===== config.mk =====
export PLATFORM = asap7
export DESIGN_NAME = tff_count_ctrl_flat
export DESIGN_NICKNAME = d
export VERILOG_FILES = /design/src/rtl/tff_count_ctrl_pkg.sv /design/src/rtl/tff_count_ctrl_if.sv /design/src/rtl/tff_count_ctrl_btn_debounce.sv /design/src/rtl/tff_count_ctrl.sv /design/src/flat_wrapper.sv
export SDC_FILE = /design/constraint.sdc
export NUM_CORES = 1
export LEC_CHECK = 0
export BUFFER_PORTS_ARGS = -buffer_cell BUFx3_ASAP7_75t_R
export CELL_PAD_IN_SITES_DETAIL_PLACEMENT = 0
export CELL_PAD_IN_SITES_GLOBAL_PLACEMENT = 1
export CORE_MARGIN = 1
export CORE_UTILIZATION = 40
export CORNER = BC
export CTS_BUF_LIST = BUFx16f_ASAP7_75t_R
export CTS_CLUSTER_DIAMETER = 30
export DETAILED_ROUTE_END_ITERATION = 12
export PLACE_DENSITY = 0.83
export SYNTH_ARGS = -nofsm -noshare
export SYNTH_HDL_FRONTEND = slang
export SYNTH_HIERARCHICAL = 1
export SYNTH_MINIMUM_KEEP_SIZE = 0
export SYNTH_SLANG_ARGS = --single-unit

===== constraint.sdc =====
# times in ps, capacitances in fF
create_clock -name clk -period 200 [get_ports clk]
set_input_delay 10 -clock clk [delete_from_list [all_inputs] [get_ports clk]]
set_output_delay 10 -clock clk [all_outputs]
set_load 5 [all_outputs]

===== src/rtl/tff_count_ctrl_pkg.sv =====
// Shared types and toggle-vector rule for the T flip-flop count controller.
//   state_t      : controller FSM states
//   UP / DOWN    : values of the dir input
//   next_toggle(): toggle vector plus terminal-count flag for one count step
package tff_count_ctrl_pkg;

    // Widest bank the toggle function supports; callers zero-extend q into it.
    localparam int unsigned MAX_W = 16;

    typedef enum logic [1:0] {
        CLEAR = 2'd0,
        IDLE  = 2'd1,
        RUN   = 2'd2
    } state_t;

    localparam logic UP   = 1'b0;
    localparam logic DOWN = 1'b1;

    typedef struct packed {
        logic             tc;
        logic [MAX_W-1:0] t;
    } toggle_t;

    // Toggle vector that moves the bank one step modulo `modulus`.
    // Out-of-range q (power-up garbage) is forced onto 0 (up) or modulus-1 (down).
    function automatic toggle_t next_toggle(input logic [MAX_W-1:0] q,
                                            input logic             dir,
                                            input int unsigned      modulus);
        toggle_t          r;
        logic [MAX_W-1:0] last;
        logic             chain;
        r     = '0;
        last  = MAX_W'(modulus - 1);
        chain = 1'b1;
        if (dir == UP) begin
            if (32'(q) >= modulus - 1) begin
                r.t  = q;
                r.tc = 1'b1;
            end else begin
                for (int unsigned i = 0; i < MAX_W; i++) begin
                    r.t[i] = chain;
                    chain  = chain & q[i];
                end
            end
        end else begin
            if ((q == '0) || (32'(q) >= modulus)) begin
                r.t  = q ^ last;
                r.tc = 1'b1;
            end else begin
                for (int unsigned i = 0; i < MAX_W; i++) begin
                    r.t[i] = chain;
                    chain  = chain & ~q[i];
                end
            end
        end
        return r;
    endfunction

endpackage


===== src/rtl/tff_count_ctrl_if.sv =====
// Operator inputs, bank feedback and bank control outputs of the controller.
//   slave  : controller side (buttons, dir, q_fb in; t, ld, running, tc out)
//   master : environment side (opposite directions)
interface tff_count_ctrl_if #(
    parameter int unsigned WIDTH = 4
);
    logic             btn_run;
    logic             btn_clr;
    logic             dir;
    logic [WIDTH-1:0] q_fb;
    logic [WIDTH-1:0] t;
    logic             ld;
    logic             running;
    logic             tc;

    modport slave (
        input  btn_run, btn_clr, dir, q_fb,
        output t, ld, running, tc
    );

    modport master (
        output btn_run, btn_clr, dir, q_fb,
        input  t, ld, running, tc
    );
endinterface


===== src/rtl/tff_count_ctrl_btn_debounce.sv =====
// Button conditioner: 2-flop synchronizer, stability counter, rising-edge pulse.
//   clk, rst : clock, async active-high reset
//   raw      : asynchronous button level
//   press    : one-cycle pulse when the accepted level rises
module tff_count_ctrl_btn_debounce #(
    parameter int unsigned DEBOUNCE = 3
) (
    input  logic clk,
    input  logic rst,
    input  logic raw,
    output logic press
);
    localparam int unsigned CW = (DEBOUNCE > 1) ? $clog2(DEBOUNCE + 1) : 1;

    logic [1:0]    sync_q;
    logic          stable_q;
    logic [CW-1:0] cnt_q;

    // The accepted level flips on the DEBOUNCE-th consecutive differing sample.
    always_ff @(posedge clk or posedge rst) begin
        if (rst) begin
            sync_q   <= '0;
            stable_q <= 1'b0;
            cnt_q    <= '0;
            press    <= 1'b0;
        end else begin
            sync_q <= {sync_q[0], raw};
            press  <= 1'b0;
            if (sync_q[1] == stable_q) begin
                cnt_q <= '0;
            end else if (cnt_q == CW'(DEBOUNCE - 1)) begin
                stable_q <= sync_q[1];
                cnt_q    <= '0;
                press    <= sync_q[1];
            end else begin
                cnt_q <= cnt_q + CW'(1);
            end
        end
    end
endmodule


===== src/rtl/tff_count_ctrl.sv =====
// Run/stop/clear controller for a bank of WIDTH T flip-flops counting modulo MODULUS.
//   clk, rst : clock, async active-high reset
//   bus      : btn_run, btn_clr, dir, q_fb in; t, ld, running, tc out (all registered)
module tff_count_ctrl
    import tff_count_ctrl_pkg::*;
#(
    parameter int unsigned WIDTH    = 4,
    parameter int unsigned MODULUS  = 10,
    parameter int unsigned PRESCALE = 4,
    parameter int unsigned DEBOUNCE = 3
) (
    input  logic              clk,
    input  logic              rst,
    tff_count_ctrl_if.slave   bus
);
    localparam int unsigned PW = $clog2(PRESCALE);

    state_t           state_q, state_d;
    logic [PW-1:0]    pre_q, pre_d;
    logic [1:0]       dir_sync_q;
    logic [WIDTH-1:0] t_q, t_d;
    logic             tc_q, tc_d;
    logic             ld_q;
    logic             running_q;
    logic             run_press;
    logic             clr_press;
    logic             tick;
    toggle_t          tg;

    tff_count_ctrl_btn_debounce #(.DEBOUNCE(DEBOUNCE)) u_run_db (
        .clk   (clk),
        .rst   (rst),
        .raw   (bus.btn_run),
        .press (run_press)
    );

    tff_count_ctrl_btn_debounce #(.DEBOUNCE(DEBOUNCE)) u_clr_db (
        .clk   (clk),
        .rst   (rst),
        .raw   (bus.btn_clr),
        .press (clr_press)
    );

    // State, prescaler and registered outputs.
    always_ff @(posedge clk or posedge rst) begin
        if (rst) begin
            state_q    <= CLEAR;
            pre_q      <= '0;
            dir_sync_q <= '0;
            t_q        <= '0;
            tc_q       <= 1'b0;
            ld_q       <= 1'b1;
            running_q  <= 1'b0;
        end else begin
            state_q    <= state_d;
            pre_q      <= pre_d;
            dir_sync_q <= {dir_sync_q[0], bus.dir};
            t_q        <= t_d;
            tc_q       <= tc_d;
            ld_q       <= (state_d == CLEAR);
            running_q  <= (state_d == RUN);
        end
    end

    // Next state, prescaler and toggle vector; clr wins over a simultaneous run press.
    always_comb begin
        state_d = state_q;
        pre_d   = '0;
        t_d     = '0;
        tc_d    = 1'b0;
        tg      = '0;
        tick    = (state_q == RUN) && (pre_q == PW'(PRESCALE - 1));

        unique case (state_q)
            CLEAR: state_d = IDLE;
            IDLE: begin
                if (clr_press)      state_d = CLEAR;
                else if (run_press) state_d = RUN;
            end
            RUN: begin
                if (clr_press)      state_d = CLEAR;
                else if (run_press) state_d = IDLE;
            end
            default: state_d = CLEAR;
        endcase

        // Prescaler restarts from 0 whenever RUN is entered or left.
        if ((state_q == RUN) && (state_d == RUN)) begin
            pre_d = tick ? '0 : pre_q + PW'(1);
        end

        // A tick on the edge that leaves RUN is dropped, so ld never meets a nonzero t.
        if (tick && (state_d == RUN)) begin
            tg   = next_toggle(MAX_W'(bus.q_fb), dir_sync_q[1], MODULUS);
            t_d  = WIDTH'(tg.t);
            tc_d = tg.tc;
        end
    end

    assign bus.t       = t_q;
    assign bus.tc      = tc_q;
    assign bus.ld      = ld_q;
    assign bus.running = running_q;
endmodule


===== src/flat_wrapper.sv =====
// flat-port wrapper written by rule: the top's interface ports become plain ports
module tff_count_ctrl_flat import tff_count_ctrl_pkg::*;
#(
    parameter int unsigned WIDTH    = 4,
    parameter int unsigned MODULUS  = 10,
    parameter int unsigned PRESCALE = 4,
    parameter int unsigned DEBOUNCE = 3
)
  (clk, rst, bus_btn_run, bus_btn_clr, bus_dir, bus_q_fb, bus_t, bus_ld, bus_running, bus_tc);
  tff_count_ctrl_if #(.WIDTH(WIDTH)) bus_i ();
  input  logic clk;
  input  logic rst;
  input wire logic [$bits(bus_i.btn_run)-1:0] bus_btn_run;
  input wire logic [$bits(bus_i.btn_clr)-1:0] bus_btn_clr;
  input wire logic [$bits(bus_i.dir)-1:0] bus_dir;
  input wire logic [$bits(bus_i.q_fb)-1:0] bus_q_fb;
  output wire logic [$bits(bus_i.t)-1:0] bus_t;
  output wire logic [$bits(bus_i.ld)-1:0] bus_ld;
  output wire logic [$bits(bus_i.running)-1:0] bus_running;
  output wire logic [$bits(bus_i.tc)-1:0] bus_tc;
  assign bus_i.btn_run = bus_btn_run;
  assign bus_i.btn_clr = bus_btn_clr;
  assign bus_i.dir = bus_dir;
  assign bus_i.q_fb = bus_q_fb;
  assign bus_t = bus_i.t;
  assign bus_ld = bus_i.ld;
  assign bus_running = bus_i.running;
  assign bus_tc = bus_i.tc;
  tff_count_ctrl #(.WIDTH(WIDTH), .MODULUS(MODULUS), .PRESCALE(PRESCALE), .DEBOUNCE(DEBOUNCE)) u_core (.clk(clk), .rst(rst), .bus(bus_i));
endmodule

==> results.rst, run 1 <==
.. list-table::
   :header-rows: 1

   * - Metric
     - Value
   * - Tightest Hold Check Type
     - input pin to asynchronous set/reset pin
   * - Async S/R FF share, synth
     - between 90% and 100%
   * - First element of the critical path
     - u_core/dir_sync_q[1]
   * - Register area share after synthesis
     - about 56%
   * - Cells after synthesis
     - roughly 110
   * - Worst-path fanout max
     - 6
   * - Post-route antenna net violation count
     - 0
   * - Combined buffer and inverter count along the critical path
     - 0
   * - First-pass DRT Iterations
     - 2
   * - Via count of the routed design
     - between 900 and 1000
   * - Time the worst path needs with I/O delays and setup
     - 133 ps
   * - Least setup slack across all paths after layout
     - around 67 ps
   * - Setup repair after global routing missed its margin
     - no
   * - Pwr dens
     - between 20000 and 25000 nW/µm²
   * - Pin count of the biggest net entering global routing
     - 13
   * - Layout Nets
     - approximately 160
   * - Max-Slew Margin vs Limit
     - 76.6%
   * - Routability Congestion
     - roughly 0.47
   * - Final hold slack
     - -0.0654 ps
   * - Horizontal extent of the die
     - around 8.4 µm
   * - TritonCTS Buffers
     - 3
   * - Top area cells in the synthesized netlist
     - DFFASRHQNx1_ASAP7_75t_R 56%, INVx1_ASAP7_75t_R 6.7%, OA21x2_ASAP7_75t_R 5.0%
   * - Number of antenna repair diodes
     - 0
   * - WP data arrival
     - 148 ps
   * - Pre-CTS WS
     - between 60 and 70 ps
   * - Initial core utilization
     - 41.5%
   * - Number of buffers added on ports
     - 15
   * - CTS tree
     - done
   * - Number of global-route vias before repair
     - approximately 990
   * - Result of the run
     - finished with violations
   * - Wirelength, routed
     - approximately 210 µm
   * - Core Footprint
     - roughly 39 µm²
   * - Worst Max-Slew Pin Slew
     - 75.0 ps
   * - Violations in the final reports
     - hold timing
   * - Wire length of the first global-routing pass
     - 397 µm
   * - Area after detailed placement
     - between 15 and 20 µm²
   * - Initial DRC count
     - 16
   * - Final cycle utilization of the critical path
     - between 60% and 70%
   * - Total Negative Setup Slacks
     - 0 ps
   * - GRT overflow
     - 0
   * - Clock insertion delay at the later pin of the skew report
     - 28 ps
   * - Number of core rows
     - 23
   * - Flops & latches, synth
     - 24
   * - Post-synthesis to final-layout area growth
     - 30.1%
   * - Layout cell share with drive strength beyond 1
     - roughly 36%
   * - Number of clock sinks seen by CTS
     - 24
   * - Max VDD drop
     - between 6 and 7 mV
   * - Worst clock skew on the final layout
     - about 1.2 ps
   * - Average cell area after synthesis
     - between 0.15 and 0.2 µm²
   * - Longest individual stage delay on the worst path
     - between 50 and 60 ps
   * - Max Freq
     - approximately 7500 MHz
   * - Leak Pwr
     - 0.0104 µW
   * - Startpoint of the lowest-slack register-to-register path
     - u_core/dir_sync_q[1]
   * - Slew Limit Fails
     - 0
   * - DR vias/cell
     - around 4.8
   * - Cell class contributing the biggest share of worst-path delay
     - flip-flops
   * - Worst setup path category
     - register to register
   * - Area leader, netlist
     - DFFASRHQNx1_ASAP7_75t_R
   * - Die height
     - roughly 8.4 µm
   * - Distinct cell type count after synthesis
     - 24
   * - Critical path cell sequence
     - AND2x2 > AND3x1 > OA31x2
   * - Total standard cell area after synthesis
     - between 15 and 20 µm²
   * - Startpoint class of the critical path
     - register
   * - CTS root buffer
     - BUFx16f_ASAP7_75t_R
   * - Detailed placer's ending HPWL
     - between 150 and 200 µm
   * - Count of synthesis-stage warnings from yosys
     - 35
   * - Final setup violation count
     - 0
   * - Fin area
     - between 20 and 25 µm²
   * - Required time worst endpoint
     - between 200 and 250 ps
   * - IO Pins
     - 16
   * - Critical-path top delay cell
     - DFFASRHQNx1_ASAP7_75t_R
   * - Number of max-capacitance violations reported
     - 0
   * - Clock slew at reported path FFs
     - 8 ps
   * - Max clock buf depth
     - 2
   * - Global-route usage over all layers
     - ~4.4%
   * - Synth top area share
     - about 56%
   * - Worst setup EP type
     - register
   * - Average wire length per cell after detail routing
     - 1.07 µm
   * - Die area
     - about 70 µm²
   * - Commonest register cell after synthesis
     - DFFASRHQNx1_ASAP7_75t_R
   * - Drt drc
     - 0
   * - H-tree depth
     - 1
   * - Hold Fails Final Rpt
     - 1
## path summary, 6_finish.rpt
path / slack, ps / endpoint / cells past startpoint
hold / removal: -0.07 / u_core/u_clr_db/press / 3
min in group clk: 4 / u_core/u_run_db/sync_q[0] / 3
max in group asynchronous: 153 / u_core/bus.ld / 3
setup / recovery: 67 / u_core/bus.t[2] / 3
hold reg to reg: 32 / u_core/dir_sync_q[1] / 1
setup reg to reg: 67 / u_core/bus.t[2] / 3
## cell usage in the layout, fill, tap and decap left out
master / instances
XOR2x1_ASAP7_75t_R: 3
AND3x1_ASAP7_75t_R: 8
AND4x1_ASAP7_75t_R: 2
INVx4_ASAP7_75t_R: 1
AND2x2_ASAP7_75t_R: 6
XOR2x2_ASAP7_75t_R: 2
OAI21x1_ASAP7_75t_R: 1
OA31x2_ASAP7_75t_R: 2
NOR2x2_ASAP7_75t_R: 1
OR4x1_ASAP7_75t_R: 1
AO21x1_ASAP7_75t_R: 2
INVx1_ASAP7_75t_R: 25
BUFx16f_ASAP7_75t_R: 3
DFFASRHQNx1_ASAP7_75t_R: 24
OR2x2_ASAP7_75t_R: 1
NAND2x1_ASAP7_75t_R: 2
BUFx3_ASAP7_75t_R: 15
MAJx2_ASAP7_75t_R: 1
BUFx2_ASAP7_75t_R: 7
NOR2x1_ASAP7_75t_R: 6
OR2x4_ASAP7_75t_R: 1
AND4x2_ASAP7_75t_R: 1
OA21x2_ASAP7_75t_R: 8
OA211x2_ASAP7_75t_R: 1
TIEHIx1_ASAP7_75t_R: 24
AND3x2_ASAP7_75t_R: 4
## routing by layer
metal / up-vias / GRT usage, % / routed length, µm
M7: - / 0 / 0
M6: 0 / 0 / 0
M5: 0 / 1.51 / 7
M4: 13 / 1.80 / 18
M3: 42 / 9.65 / 114
M2: 514 / 8.60 / 71
M1: 390 / - / -
## flip-flops by register name, summed over array words and instances (netlist names)
signal                    cells
u_core/bus.ld                 1
u_core/bus.running            1
u_core/state_q                1
u_core/u_clr_db/stable_q      1
u_core/dir_sync_q             2
u_core/u_run_db/press         1
u_core/bus.t                  4
u_core/u_clr_db/sync_q        2
u_core/u_run_db/sync_q        2
u_core/u_run_db/stable_q      1
u_core/u_clr_db/press         1
u_core/u_run_db/cnt_q         2
u_core/u_clr_db/cnt_q         2
u_core/pre_q                  2
u_core/bus.tc                 1
## power breakdown
group          leakage [µW]  switching, µW  total, µW  internal [µW]
logic               0.00682           55.4        120           64.9
registers           0.00262           31.6        207            175
clock network      0.000978           61.8        199            137
total                0.0104            149        526            377
## area by class of cell
cell class	count	area, µm²
clock buffer	3	0.962
multi-input combinational	53	5.74
sequential	24	9.10
tap	46	1.34
tie	24	1.05
fill	201	18.0
inverter	26	1.18
timing repair buffer	22	1.82
## cells by family after synthesis
logic type                 count (synthesis)  synth area share, %
and+or+nand+nor                           33                 19.1
buffers and inverters                     27                 8.14
DFF                                       24                 55.8
AOI/OAI and AO/OA                         14                 10.2
xor gates and xnor gates                   5                 5.19
other                                      3                0.805
adders and majority gates                  1                0.805
## per-stage QoR
stage          hold slack [ps]  util [%]  total power, µW  instances
2_1_floorplan           0.0282         -              307        128
3_3_place_gp              10.2      50.3              322        188
3_5_place_dp              10.2      50.3              326        188
4_1_cts                  0.811      54.0              529        198
5_1_grt                   2.98      54.0              541        198
6_report               -0.0654      54.0              526        198
## tightest hold or removal path, cell delays in order
cell	delay (ps)
BUFx2_ASAP7_75t_R	11
BUFx3_ASAP7_75t_R	13
INVx1_ASAP7_75t_R	16
## timing repair
action                    4_1_cts  5_1_grt
resized for setup               0        0
setup buffers                   0        0
hold buffers                    7        0
hold endpoints to repair       17        0
## cell usage after synthesis (all sizes together), types with 2 or more instances
cell and instances:
INV 26, DFFASRHQN 24, AND3 12, OA21 8, NOR2 7, AND2 6
XOR2 5, AND4 3, TIEHI 3, AO21 2, NAND2 2, OA31 2
OR2 2
Note: power is estimated with default switching activity, not from simulation.
==> run 2, diff against run 1 <==
PLACE_DENSITY = 0.86   (was 0.83)
clock period = 120 ps   (was 200 ps; I/O delays follow)
==> results.rst, run 2 (same netlist as run 1, synthesis figures left out) <==
.. list-table::
   :header-rows: 1

   * - Metric
     - Value
   * - Comb power frac
     - approximately 25%
   * - Max Freq
     - ~7700 MHz
   * - Clock slew at reported path FFs
     - a little over 9 ps
   * - Total Negative Setup Slacks
     - -49.7 ps
   * - Post-synthesis to final-layout area growth
     - 37.9%
   * - Total net switching power
     - ~250 µW
   * - Setup repair after global routing missed its margin
     - yes
   * - CTS tree
     - done
   * - Worst setup path category
     - register to primary output
   * - Max VDD drop
     - about 12 mV
   * - Clock insertion delay at the later pin of the skew report
     - roughly 30 ps
   * - Worst setup EP type
     - primary output
   * - Drt drc
     - 0
   * - Pwr dens
     - 40000 nW/µm²
   * - Final cycle utilization of the critical path
     - 108%
   * - WP data arrival
     - about 120 ps
   * - Detailed placer's ending HPWL
     - around 180 µm
   * - Slew Limit Fails
     - 0
   * - Least setup slack across all paths after layout
     - -10.0 ps
   * - CTS root buffer
     - BUFx16f_ASAP7_75t_R
   * - Initial DRC count
     - 3
   * - Die height
     - 8.38 µm
   * - Leak Pwr
     - around 0.012 µW
   * - Fin area
     - approximately 22 µm²
   * - Final setup violation count
     - 7
   * - Startpoint class of the critical path
     - register
   * - Global-route usage over all layers
     - under 10%
   * - Filler Cells Inserted
     - between 200 and 250
   * - Number of max-capacitance violations reported
     - 0
   * - Tightest Hold Check Type
     - input pin to register
   * - Number of core rows
     - 23
   * - Int Pwr
     - about 640 µW
   * - Initial core utilization
     - 41.5%
   * - Core Footprint
     - approximately 39 µm²
   * - Result of the run
     - finished with violations
   * - Number of antenna repair diodes
     - 0
   * - Reg2reg setup slack
     - -10 ps
   * - Startpoint of the lowest-slack register-to-register path
     - u_core/bus.running
   * - TritonCTS Buffers
     - 3
   * - Violations in the final reports
     - setup timing
   * - Routability Congestion
     - ~0.48
   * - Worst clock skew on the final layout
     - about 2 ps
   * - Worst Max-Slew Pin Slew
     - a little under 80 ps
   * - Via count of the routed design
     - 1016
   * - Post-route antenna net violation count
     - 0
   * - DR vias/cell
     - 4.82
   * - Time the worst path needs with I/O delays and setup
     - between 100 and 150 ps
   * - Required time worst endpoint
     - 114 ps
   * - Top library cells by usage in the layout, fill and taps aside
     - 24 x DFFASRHQNx1_ASAP7_75t_R, 24 x TIEHIx1_ASAP7_75t_R, 23 x INVx1_ASAP7_75t_R, 21 x BUFx3_ASAP7_75t_R, 11 x BUFx2_ASAP7_75t_R
   * - Horizontal extent of the die
     - ~8.4 µm
   * - Startpoint of the worst hold path
     - bus_q_fb[0]
   * - Wirelength, routed
     - around 230 µm
   * - H-tree depth
     - 1
   * - Area after detailed placement
     - 20.3 µm²
   * - Switching portion of total power
     - approximately 28%
   * - Average wire length per cell after detail routing
     - roughly 1.1 µm
   * - Pin count of the biggest net entering global routing
     - 13
   * - Pre-CTS WS
     - -11.0 ps
   * - Number of clock sinks seen by CTS
     - 24
   * - Hold Fails Final Rpt
     - 0
   * - Placed insts
     - approximately 200
   * - Die area
     - around 70 µm²
   * - Largest register FFs
     - 4
   * - Portion of total power attributed to the clock network
     - 37.1%
   * - Layout Nets
     - roughly 180
   * - First-pass DRT Iterations
     - 2
   * - GRT overflow
     - 0
   * - Layout cell share with drive strength beyond 1
     - 41.8%
   * - IO Pins
     - 16
   * - Number of global-route vias before repair
     - approximately 1000
   * - Max-Slew Margin vs Limit
     - 75.4%
   * - Sequential cell fraction of total power
     - a little under two fifths
   * - Number of buffers added on ports
     - 15
   * - Worst-path fanout max
     - 3
   * - Wire length of the first global-routing pass
     - 399 µm
   * - Max clock buf depth
     - 2
   * - First element of the critical path
     - u_core/bus.running
   * - Final cell count without fillers
     - ~210
## run 2: cell types whose count changed in the layout (fill, tap and decap cells not counted), sizes merged
cell  before  now
BUF       25   38
## run 2: layout make-up
class / instances / area, µm² / area share [%]
Sequential cell: 24 / 9.10 / 40.5
Multi-Input combinational cell: 53 / 5.74 / 25.6
Timing Repair Buffer: 35 / 3.08 / 13.7
Tap cell: 46 / 1.34 / 5.97
Inverter: 26 / 1.21 / 5.38
Tie cell: 24 / 1.05 / 4.67
Clock buffer: 3 / 0.962 / 4.28
## run 2: final timing paths
| kind | cells after the start | end |
|---|---|---|
| max | 4 | bus_running |
| min | 3 | u_core/bus.t[1] |
| max reg2reg | 5 | u_core/bus.running |
| min reg2reg | 1 | u_core/u_run_db/sync_q[1] |
| max in group asynchronous | 3 | u_core/bus.ld |
| min in group asynchronous | 3 | u_core/dir_sync_q[1] |
## run 2: metal layers
layer	wire, µm	global-route usage [%]	share of wire, %	vias up
M7	0	0	0	-
M6	0	0	0	0
M5	10	2.02	4.3	0
M4	15	1.74	6.4	12
M3	126	10.3	54	39
M2	81	8.18	35	549
M1	-	-	-	416
## run 2: stage by stage
step	util [%]	total power [µW]	hold slack, ps
2_1_floorplan	-	511	-3.97
3_3_place_gp	51.8	545	6.21
3_5_place_dp	51.8	551	6.28
4_1_cts	57.0	900	6.10
5_1_grt	57.3	925	6.27
6_report	57.3	898	5.21
## run 2: worst max-delay path, cell delays in order, from the launching register on
cell and delay, ps:
DFFASRHQNx1_ASAP7_75t_R 50, INVx4_ASAP7_75t_R 9, BUFx6f_ASAP7_75t_R 13, BUFx6f_ASAP7_75t_R 11, BUFx6f_ASAP7_75t_R 12
## run 2: repair_timing
| action | CTS | global route |
|---|---|---|
| setup buffers | 1 | 1 |
| pin swaps | 3 | 1 |
| endpoints found under the hold margin | 26 | 0 |
| endpoints found under the setup margin | 8 | 10 |
| hold buffers | 11 | 0 |
| gates resized for setup | 6 | 1 |
| cloned | 0 | 0 |
## run 2: power groups by stage
stage / clock network, µW / logic [µW] / registers [µW]
floorplan: 0 / 170 / 341
global placement: 0 / 201 / 345
detailed placement: 0 / 204 / 347
CTS: 337 / 220 / 343
global route: 346 / 231 / 348
finish: 334 / 222 / 343
==> run 3, diff against run 2 <==
CTS_BUF_LIST = not set   (was BUFx16f_ASAP7_75t_R)
PLACE_DENSITY = 0.83   (was 0.86)
clock period = 140 ps   (was 120 ps; I/O delays follow)
==> results.rst, run 3 (same netlist as run 1, synthesis figures left out) <==
.. list-table::
   :header-rows: 1

   * - Metric
     - Value
   * - Result of the run
     - finished clean
   * - Largest register FFs
     - 4
   * - Least setup slack across all paths after layout
     - roughly 4.4 ps
   * - Required time worst endpoint
     - 164 ps
   * - Post-synthesis to final-layout area growth
     - 32.7%
   * - TritonCTS Buffers
     - 3
   * - Startpoint of the worst hold path
     - bus_dir
   * - Clock slew at reported path FFs
     - about 29 ps
   * - Clock insertion delay at the later pin of the skew report
     - roughly 36 ps
   * - Startpoint class of the critical path
     - register
   * - CTS tree
     - done
   * - Setup repair after global routing missed its margin
     - no
   * - CTS root buffer
     - BUFx2_ASAP7_75t_R
   * - Die height
     - 8.38 µm
   * - Hold Fails Final Rpt
     - 0
   * - Final cycle utilization of the critical path
     - between 90% and 100%
   * - Total M3 wirelength after detailed routing
     - ~130 µm
   * - IO Pins
     - 16
   * - Top library cells by usage in the layout, fill and taps aside
     - 24 x INVx1_ASAP7_75t_R, 24 x DFFASRHQNx1_ASAP7_75t_R, 24 x TIEHIx1_ASAP7_75t_R, 21 x BUFx2_ASAP7_75t_R, 17 x BUFx3_ASAP7_75t_R
   * - Tightest Hold Check Type
     - input pin to register
   * - Detailed placer's ending HPWL
     - roughly 180 µm
   * - Hold Path Cell Cnt
     - 4
   * - Initial DRC count
     - 0
   * - Drt drc
     - 0
   * - Leak Pwr
     - 0.0104 µW
   * - Via count of the routed design
     - roughly 1000
   * - Wirelength, routed
     - 234 µm
   * - M4 Wirelength
     - about 18 µm
   * - Post-route antenna net violation count
     - 0
   * - Max-Slew Margin vs Limit
     - just under 90%
   * - H-tree depth
     - 1
   * - Reg2reg setup slack
     - ~4.4 ps
   * - First-pass DRT Iterations
     - 1
   * - Core Footprint
     - 39.2 µm²
   * - Final setup violation count
     - 0
   * - Time the worst path needs with I/O delays and setup
     - 136 ps
   * - Worst setup EP type
     - register
   * - Die area
     - approximately 70 µm²
   * - Startpoint of the lowest-slack register-to-register path
     - u_core/u_clr_db/press
   * - Pwr dens
     - 28400 nW/µm²
   * - Horizontal extent of the die
     - approximately 8.4 µm
   * - Pin count of the biggest net entering global routing
     - 14
   * - Max clock buf depth
     - 2
   * - Number of core rows
     - 23
   * - GRT overflow
     - 0
   * - Number of max-capacitance violations reported
     - 0
   * - Max VDD drop
     - around 6.8 mV
   * - Number of clock sinks seen by CTS
     - 24
   * - Register-to-Register Path Depth
     - 4
   * - WP data arrival
     - between 150 and 200 ps
   * - DR vias/cell
     - just under 5
   * - Routed length on M2
     - slightly below 80 µm
   * - Pre-CTS WS
     - roughly 7.6 ps
   * - Worst clock skew on the final layout
     - between 3 and 4 ps
   * - Routability Congestion
     - roughly 0.47
   * - Layout cell share with drive strength beyond 1
     - between 40 and 50%
   * - Worst min-delay path endpoint
     - u_core/dir_sync_q[0]
   * - Worst Max-Slew Pin Slew
     - approximately 43 ps
   * - Longest individual stage delay on the worst path
     - approximately 43 ps
   * - Slew Limit Fails
     - 0
   * - Worst-path fanout max
     - 5
   * - Critical path cell sequence
     - INVx1 > NOR2x2 > AND4x2 > OA31x2
   * - Number of antenna repair diodes
     - 0
   * - Total Negative Setup Slacks
     - 0 ps
   * - Layout Nets
     - between 150 and 200
   * - Initial core utilization
     - about two fifths
   * - Wire length of the first global-routing pass
     - between 400 and 500 µm
   * - Max Freq
     - roughly 7400 MHz
   * - End of the worst register-to-register path
     - u_core/bus.t[2]
   * - Average wire length per cell after detail routing
     - about 1.1 µm
   * - Worst setup path category
     - register to register
   * - Number of global-route vias before repair
     - around 1100
   * - Global-route usage over all layers
     - 4.78%
   * - Critical-path top delay cell
     - DFFASRHQNx1_ASAP7_75t_R
   * - Number of buffers added on ports
     - 15
==> run 3: layer usage <==
layer | global-route usage [%] | share of wire, %
M2 | 8.67 | 34
M3 | 10.6 | 55
M4 | 2.04 | 7.7
M5 | 2.02 | 3.4
M6 | 0 | 0
M7 | 0 | 0
==> run 3: worst max-delay path by stage <==
| stage | from | end | slack [ps] | depth (start not counted) |
|---|---|---|---|---|
| 6_report | u_core/u_clr_db/press | u_core/bus.t[2] | 4 | 4 |
| 5_1_grt | u_core/u_clr_db/press | u_core/bus.t[1] | 0.2 | 4 |
| 4_1_cts | u_core/u_run_db/press | u_core/bus.t[1] | 4 | 4 |
| 3_5_place_dp | u_core/u_run_db/press | u_core/bus.t[1] | 8 | 4 |
| 3_3_place_gp | u_core/u_clr_db/press | u_core/bus.t[2] | 10 | 4 |
| 2_1_floorplan | u_core/bus.running | u_core/bus.t[1] | 9 | 3 |
==> run 3: through the flow <==
step	hold slack, ps	power [µW]	cell area (µm²)	std cells	utilization (%)
3_3_place_gp	7.21	461	19.8	189	50.5
6_report	1.41	615	21.6	212	55.1
2_1_floorplan	-2.97	438	17.2	128	-
5_1_grt	0.441	634	21.6	212	55.1
3_5_place_dp	7.25	467	19.8	189	50.5
4_1_cts	0.422	612	21.4	209	54.5
==> run 3: cell type report <==
class	instances	area [µm²]
fillers	201	17.6
flip-flops and latches	24	9.10
multi-input cells	53	5.74
repair buffers	35	2.80
clock buffers	4	0.394
well taps	46	1.34
inverters	26	1.20
tie cells	24	1.05
==> run 3: worst max-delay path: cells and delay by family (launching register included) <==
kind	cells	cell delay, ps
flip-flops	1	43
AND/OR/NAND/NOR	2	42
AO/OA/AOI/OAI	1	22
buffers and inverters	1	15
==> run 3: timing repair <==
| action | in CTS | in global routing |
|---|---|---|
| endpoints found under the setup margin | 0 | 2 |
| hold endpoints to repair | 31 | 2 |
| setup buffers | 0 | 1 |
| hold buffers | 16 | 2 |
| resized for setup | 0 | 1 |
==> run 3: report_power, final <==
group          switching (µW)  internal (µW)  total, µW
sequential               45.6            247        293
clock                    78.1           61.5        140
combinational            82.4           99.9        182
total                     206            408        615
